### config.mk
export PLATFORM = asap7
export DESIGN_NAME = bus_arbiter
export DESIGN_NICKNAME = d
export VERILOG_FILES = /design/src/rtl/bus_arbiter_pkg.sv /design/src/rtl/bus_arbiter_rr_pick.sv /design/src/rtl/bus_arbiter.sv
export SDC_FILE = /design/constraint.sdc
export NUM_CORES = 1
export LEC_CHECK = 0
export BUFFER_PORTS_ARGS = -buffer_cell BUFx2_ASAP7_75t_R
export CORE_UTILIZATION = 25
export CORNER = WC
export CTS_CLUSTER_DIAMETER = 10
export CTS_CLUSTER_SIZE = 12
export DETAILED_ROUTE_END_ITERATION = 16
export PLACE_DENSITY = 0.58
export SLEW_MARGIN = 20
export SYNTH_ARGS = -nofsm -noshare
export SYNTH_HDL_FRONTEND = slang
export SYNTH_HIERARCHICAL = 1
export SYNTH_MINIMUM_KEEP_SIZE = 0
export SYNTH_SLANG_ARGS = --single-unit
### constraint.sdc
# times in ps, capacitances in fF
create_clock -name clock -period 620 [get_ports clock]
set_clock_uncertainty 5 [all_clocks]
set_input_delay 31 -clock clock [delete_from_list [all_inputs] [get_ports clock]]
set_output_delay 31 -clock clock [all_outputs]
set_load 1 [all_outputs]
### src/rtl/bus_arbiter_pkg.sv
// Shared definitions for the round-robin bus arbiter: FSM state encoding and
// an index-width helper used for requester indices and the latency counter.
package bus_arbiter_pkg;

  typedef enum logic [1:0] {
    ST_IDLE   = 2'd0,
    ST_ACCESS = 2'd1,
    ST_ACK    = 2'd2
  } arb_state_e;

  // Width able to index 0..n-1; never narrower than one bit.
  function automatic int idx_width(input int n);
    return (n > 2) ? $clog2(n) : 1;
  endfunction

endpackage

### src/rtl/bus_arbiter_rr_pick.sv
// Combinational round-robin picker: returns the first set request found when
// scanning from ptr upward (mod NREQ), plus a flag that any request is set.
module bus_arbiter_rr_pick #(
  parameter int NREQ = 4,
  parameter int IW   = 2
) (
  input  logic [NREQ-1:0] req_i,
  input  logic [IW-1:0]   ptr_i,
  output logic [IW-1:0]   winner_o,
  output logic            any_req_o
);

  logic [IW-1:0] idx;

  // NOTE: every output of a combinational block gets a default before any
  // conditional assignment, otherwise synthesis infers a latch.
  always_comb begin
    winner_o  = '0;
    any_req_o = |req_i;
    idx       = '0;
    // Scan from the farthest offset down so the closest match to ptr wins last.
    for (int i = NREQ - 1; i >= 0; i--) begin
      idx = IW'((int'(ptr_i) + i) % NREQ);
      if (req_i[idx]) begin
        winner_o = idx;
      end
    end
  end

endmodule

### src/rtl/bus_arbiter.sv
// Round-robin arbiter that shares one memory/peripheral port among NREQ
// requesters, holding the port MEM_LAT cycles per access and acking once.
module bus_arbiter
  import bus_arbiter_pkg::*;
#(
  parameter int NREQ    = 4,
  parameter int DW      = 64,
  parameter int AW      = 64,
  parameter int MEM_LAT = 2
) (
  input  logic             clock,
  input  logic             reset,
  input  logic [NREQ-1:0]  req,
  input  logic [NREQ-1:0]  req_write,
  input  logic [NREQ*AW-1:0] req_addr,
  input  logic [NREQ*DW-1:0] req_wdata,
  output logic [NREQ-1:0]  gnt,
  output logic [NREQ-1:0]  ack,
  output logic [DW-1:0]    rdata,
  output logic             mem_en,
  output logic             mem_write,
  output logic [AW-1:0]    mem_addr,
  output logic [DW-1:0]    mem_wdata,
  input  logic [DW-1:0]    mem_rdata
);

  localparam int IW = idx_width(NREQ);
  localparam int CW = idx_width(MEM_LAT);

  arb_state_e      state_q, state_d;
  logic [IW-1:0]   ptr_q, ptr_d;
  logic [IW-1:0]   win_q, win_d;
  logic [CW-1:0]   cnt_q, cnt_d;
  logic            wr_q, wr_d;
  logic [AW-1:0]   addr_q, addr_d;
  logic [DW-1:0]   wdata_q, wdata_d;
  logic [NREQ-1:0] gnt_q, gnt_d;
  logic [NREQ-1:0] ack_q, ack_d;
  logic [DW-1:0]   rdata_q, rdata_d;
  logic            mem_en_q, mem_en_d;
  logic            mem_write_q, mem_write_d;

  logic [IW-1:0]   pick_win;
  logic            pick_any;

  bus_arbiter_rr_pick #(
    .NREQ (NREQ),
    .IW   (IW)
  ) u_rr_pick (
    .req_i     (req),
    .ptr_i     (ptr_q),
    .winner_o  (pick_win),
    .any_req_o (pick_any)
  );

  // NOTE: sequential state uses non-blocking assignments so every register
  // samples the pre-edge values, independent of statement order.
  always_ff @(posedge clock) begin
    if (reset) begin
      state_q     <= ST_IDLE;
      ptr_q       <= '0;
      win_q       <= '0;
      cnt_q       <= '0;
      wr_q        <= 1'b0;
      addr_q      <= '0;
      wdata_q     <= '0;
      gnt_q       <= '0;
      ack_q       <= '0;
      rdata_q     <= '0;
      mem_en_q    <= 1'b0;
      mem_write_q <= 1'b0;
    end else begin
      state_q     <= state_d;
      ptr_q       <= ptr_d;
      win_q       <= win_d;
      cnt_q       <= cnt_d;
      wr_q        <= wr_d;
      addr_q      <= addr_d;
      wdata_q     <= wdata_d;
      gnt_q       <= gnt_d;
      ack_q       <= ack_d;
      rdata_q     <= rdata_d;
      mem_en_q    <= mem_en_d;
      mem_write_q <= mem_write_d;
    end
  end

  // Next-state: request capture at grant, latency countdown, pointer rotation.
  always_comb begin
    state_d = state_q;
    ptr_d   = ptr_q;
    win_d   = win_q;
    cnt_d   = cnt_q;
    wr_d    = wr_q;
    addr_d  = addr_q;
    wdata_d = wdata_q;
    unique case (state_q)
      ST_IDLE: begin
        if (pick_any) begin
          win_d   = pick_win;
          wr_d    = req_write[pick_win];
          addr_d  = req_addr[int'(pick_win)*AW +: AW];
          wdata_d = req_wdata[int'(pick_win)*DW +: DW];
          cnt_d   = CW'(MEM_LAT - 1);
          state_d = ST_ACCESS;
        end
      end
      ST_ACCESS: begin
        if (cnt_q != '0) begin
          cnt_d = cnt_q - CW'(1);
        end else begin
          state_d = ST_ACK;
        end
      end
      ST_ACK: begin
        ptr_d   = (win_q == IW'(NREQ - 1)) ? '0 : win_q + IW'(1);
        state_d = ST_IDLE;
      end
      default: state_d = ST_IDLE;
    endcase
  end

  // Outputs are decoded from the next state so the registered copies line up
  // with the state they belong to.
  always_comb begin
    gnt_d       = '0;
    ack_d       = '0;
    mem_en_d    = 1'b0;
    mem_write_d = 1'b0;
    rdata_d     = rdata_q;
    if (state_d != ST_IDLE) begin
      gnt_d = NREQ'(1) << win_d;
    end
    if (state_d == ST_ACK) begin
      ack_d = NREQ'(1) << win_d;
    end
    if (state_d == ST_ACCESS) begin
      mem_en_d    = 1'b1;
      mem_write_d = wr_d;
    end
    if (state_q == ST_ACCESS && cnt_q == '0 && !wr_q) begin
      rdata_d = mem_rdata;
    end
  end

  assign gnt       = gnt_q;
  assign ack       = ack_q;
  assign rdata     = rdata_q;
  assign mem_en    = mem_en_q;
  assign mem_write = mem_write_q;
  assign mem_addr  = addr_q;
  assign mem_wdata = wdata_q;

endmodule

Yosys cells after proc, flatten, opt, wreduce, memory -nomap -nowiden --
Cells that the tools add are included.
Operators by class: add/sub/neg operators 5, order comparisons 5, eq/ne operators 6, shifts and indexed selects 3, mux-type cells 26, bitwise gates (word level) 4, reduce and logical (&&, ||, !) cells 12
Operators by type and width (count):
- 256-bit by 9-bit variable part select with 64-bit output | 2
- 2-bit two-way mux | 9
- 2-bit by 3-bit < comparator with 1-bit output (second input constant) | 5
- 1-bit binary-select mux with 2-bit select | 5
- 1-bit two-way mux | 10
- 2-bit == test (second input constant) | 3
- 2-bit OR reduction | 3
- 2-bit by 1-bit adder with 2-bit output (second input constant) | 2
- 2-bit adder (second input constant) | 2
- 2-bit by 1-bit == test with 1-bit output (second input constant) | 2
- 1-bit inverter | 4
- 2-bit one-hot mux with 2 select lines | 1
- 2-bit AND reduction | 2
- 2-bit nonzero test | 2
- 4-bit OR reduction | 1
- 1-bit by 2-bit << shifter with 4-bit output (first input constant) | 1
- 1-bit logical AND | 2
- 2-bit logical NOT | 1
- 2-bit != test (second input constant) | 1
- 1-bit one-hot mux with 2 select lines | 1
- 1-bit logical NOT | 1
- 1-bit subtractor (second input constant) | 1
Storage, ports and cells: register bits 210, input port bits 586, output and inout bits 202, word-level logic and storage cells 73

Logic depth before layout (Yosys ltp) --
word-level depth 11, gate-level depth with buffers 12, mapped depth without buffers 9

Hierarchy --
Netlist, hierarchy kept.
By module, submodules not included:
- bus_arbiter | instances 1, cells each 1818, area an instance 199.382 µm², sequential area each 60.944 µm²
- bus_arbiter_rr_pick | instances 1, cells each 16, area an instance 1.458 µm², sequential area each 0.000 µm²

Worst setup path after synthesis --
No wires, ideal clock.
path kind register -> register, from reg ptr_q[1], to reg addr_q[0] (netlist: mem_addr[0]), setup time 29.9 ps, arrival 461.4 ps, data required time 585.1 ps, slack 123.7 ps, cell stages (with the launch flop) 11, buffers on the path 3, period minus slack after synthesis 496.3 ps, cells stage by stage DFFHQNx1 > INVx1 > INVx2 > OR3x1 > OA211x2 > BUFx6f > BUFx2 > BUFx2 > OA211x2 > OR3x1 > OAI21x1
On the way: longest elaborated chain between the ends 8, elaborated cells on any way between the ends 16, those cells by class add/sub: 3; shift: 1; mux: 12
Ends and longest elaborated chain:
- start, declared | line bus_arbiter.sv:31 | logic [IW-1:0] ptr_q, ptr_d;
- start signal, assigned | line bus_arbiter.sv:74 | ptr_q <= ptr_d;
- 2-bit adder | line bus_arbiter_rr_pick.sv:23 | idx = IW'((int'(ptr_i) + i) % NREQ);
- 1-bit binary-select mux with 2-bit select | line bus_arbiter_rr_pick.sv:24 | if (req_i[idx]) begin
- 1-bit two-way mux (not written as such) | line bus_arbiter_rr_pick.sv:24
- 2-bit two-way mux (3 in series) | line bus_arbiter_rr_pick.sv:24
- 2-bit two-way mux * | line bus_arbiter_rr_pick.sv:24
- named net pick_win[0] | line bus_arbiter.sv:43 | logic [IW-1:0] pick_win;
- 256-bit by 9-bit variable part select with 64-bit output * | line bus_arbiter.sv:102 | addr_d = req_addr[int'(pick_win)*AW +: AW];
- end signal, assigned | line bus_arbiter.sv:78 | addr_q <= addr_d;
- end, declared | line bus_arbiter.sv:35 | logic [AW-1:0] addr_q, addr_d;
Mark *: on every way through the listed nets, which the timed path passes. The rest lies on a longest branch. The select of a mux whose other input is x is not followed. A chain may end at the register's enable or synchronous reset.

Final worst setup path --
from reg ptr_q[1], to reg addr_q[49] (netlist: mem_addr[49])
The elaborated chain is that of the path after synthesis.

==> summary.json <==
{
  "clocking": {
    "clockRootBuffer": "BUFx8",
    "numCtsBuffers": 23,
    "clock_latency_ps": 137,
    "htree_num_levels": 1,
    "tritoncts_clock_tree": "built",
    "cts.clk_slew.worst_paths_ps": 18,
    "cts_sinks": 209,
    "clk_path_buf_depth": 3
  },
  "global_route": {
    "grt_max_degree": 71,
    "gr-total-overflow": 0,
    "first_global_vias": 19770,
    "track_usage_pct": 9.44,
    "grt_first_pass_wirelength_um": 10900
  },
  "drt": {
    "m4_wirelength_um": 1040,
    "dr.pass1.iters": 4,
    "wl_m2_um": 2570,
    "postRouteWirelength_um": 7710,
    "wl_m3_um": 3380,
    "route.antenna.remaining_nets": 0,
    "viasPerCell": 6.08,
    "remaining_drc_errors": 0,
    "avgRoutedWirePerCell_um": 2.12,
    "dr.first_iter.drc_count": 442,
    "via_count": 22104
  },
  "placed_design": {
    "dp_hpwl_um": 5830,
    "routability_congestion_estimate_from_global_placement": 0.607,
    "preCtsSetupSlack_ps": 84.3,
    "io_buffer_count": 787
  },
  "sta": {
    "timing_max_transition_violations_final": 0,
    "report.final.hold_viol_count": 0,
    "layout_worst_path_cycle_share_pct": 98.5,
    "timing.fmax_mhz": 1640,
    "setup-violations-final": 0,
    "finalCriticalPeriod_ps": 611,
    "worst_slew_pin_slew_ps": 212,
    "finalSetupTns_ps": 0,
    "relSlewSlack_pct": 33.7,
    "fin_ws_ps": 9.18
  },
  "die": {
    "die_w_um": 30.3,
    "core-area_um2": 795,
    "design.portCount": 788,
    "start_util_pct": 25.3,
    "placementRows": 104,
    "dieArea_um2": 921,
    "die_height_um": 30.3
  },
  "synthesis": {
    "ys_async_sr_fraction_pct": 0,
    "synth_seq_cells": 209,
    "syn_avg_cell_area_um2": 0.110,
    "synth_nets": 2420,
    "ys_dominant_reg_cell": "DFFHQNx1",
    "synth_top_cells_by_area": "DFFHQNx1, OA211x2, NAND2x1, INVx1, OAI21x1",
    "synth_warnings": 33,
    "synthesis.area_um2": 201,
    "synth_cell_count_leaders": "INVx1, NAND2x1, OA211x2",
    "syn-instance-count": 1834,
    "yosysUniqueCellTypes": 28,
    "synth-seq-area-share_pct": 30.3,
    "synth.largest_area_cell": "DFFHQNx1",
    "synth_top_area_share_pct": 30.3,
    "post-synth-top-count-cell": "INVx1"
  },
  "job": {
    "drv.max_cap_violation_count": 0
  },
  "finish": {
    "finalCoreUtilization_pct": 40.5,
    "syn_to_final_growth_pct": 60.3,
    "antenna-diode-count": 0,
    "nets": 3951,
    "ratio_of_cells_with_drive_above_1_in_the_final_layout_pct": 62.1
  },
  "pwr": {
    "leakage_nw": 4180,
    "irDropWorstVdd_uv": 1750,
    "powerDensity_nw_per_um2": 3980
  },
  "worst_setup_path": {
    "worstSetupStartpointType": "flip-flop",
    "worst_setup_path_end_kind": "flip-flop",
    "critPathMaxFanout": 36,
    "worstPathCellList": "INVx2 > AO21x1 > AOI21x1 > OA22x2 > BUFx6f > BUFx6f > NAND2x1 > OA211x2 > BUFx2 > OR3x1 > BUFx2 > OAI21x1 > BUFx2",
    "critPathKind": "flip-flop to flip-flop",
    "worst_reg_to_reg_setup_slack_ps": 9,
    "cp.arrival_ps": 713,
    "max_stage_delay_ps": 79,
    "worst-endpoint-required_ps": 722,
    "slowest_cell_on_crit_path": "DFFHQNx1",
    "path_common_cell": "BUFx2"
  },
  "status": {
    "outcome": "complete, no violations"
  },
  "hold_path": {
    "hp-class": "input port to flip-flop"
  }
}
[layout by cell type, fill, tap and decap left out, drive strengths merged]
cell type,instances
BUF,1740
INV,475
NAND2,328
OA211,327
DFFHQN,209
OAI21,130
OR3,129
AND3,10
AO21,5
OA21,4
AND2,4
OR2,3
OR4,2
AND4,1
XOR2,1
AO221,1
AOI211,1
NOR2,1
AOI21,1
OA22,1
[critical path, delay by kind of cell, from the launching register on]
kind	cells	cell delay [ps]
buffers and inverters	6	237
AO/OA/AOI/OAI	5	161
flip-flops	1	79
AND/OR/NAND/NOR	2	64
[registers in the layout, summed over array words and instances (netlist names), 2 cells and up]
name,count
mem_addr,64
rdata,64
win_q,2
mem_wdata,64
state_q,2
ptr_q,2
gnt,4
ack,4
[routing by layer]
layer | up-vias | share of wire, % | track usage, %
M1 | 8840 | - | -
M3 | 1677 | 44 | 17.2
M2 | 11017 | 33 | 19.5
M4 | 570 | 13 | 4.59
M6 | 0 | 0 | 0
M5 | 0 | 9.3 | 5.42
M7 | - | 0 | 0
[worst paths after layout]
check / to / startpoint / depth (start not counted)
worst min-delay path: mem_addr[38] / req_addr[166] / 6
worst max register to register: mem_addr[49] / ptr_q[1] / 13
worst min register to register: mem_addr[24] / mem_addr[24] / 1
worst max-delay path: mem_addr[49] / ptr_q[1] / 13
[report_power, final]
group,total [W],internal (W),switching (W)
clock network,0.000354,0.000218,0.000136
registers,0.000421,0.000388,0.0000322
logic,0.000505,0.000290,0.000212
total,0.00128,0.000896,0.000380
[stage by stage]
step                      hold WS (ps)  std cells  cell area, um2  total power [W]
after floorplan                   42.3       1834             201         0.000711
after global placement            70.7       2737             250         0.000811
after detailed placement          71.2       2737             250         0.000810
final                             4.24       3634             322          0.00128
after CTS                        -31.6       3326             299          0.00124
after global routing            -0.344       3634             322          0.00132
[cell families after synthesis]
logic type | count (synthesis) | synth area share [%]
AO/OA/AOI/OAI | 470 | 27.3
buffers and inverters | 676 | 21.4
XOR/XNOR | 1 | 0.0799
flip-flops | 209 | 30.3
AND/OR/NAND/NOR | 478 | 20.9
[timing repair]
action / in CTS / in global routing
hold buffers: 556 / 306
gates resized for setup: 0 / 13
endpoints found under the setup margin: 0 / 47
setup buffers: 0 / 0
endpoints found under the hold margin: 196 / 84
[area by class of cell]
cell class,count,area [um2]
fillers,4022,473
repair buffers,1711,127
multi-input cells,949,96.9
flip-flops and latches,209,60.9
inverters,471,20.7
clock buffers,29,8.05
well taps,261,7.61
clock inverters,4,0.423
Note: power is estimated with default switching activity, not from simulation.
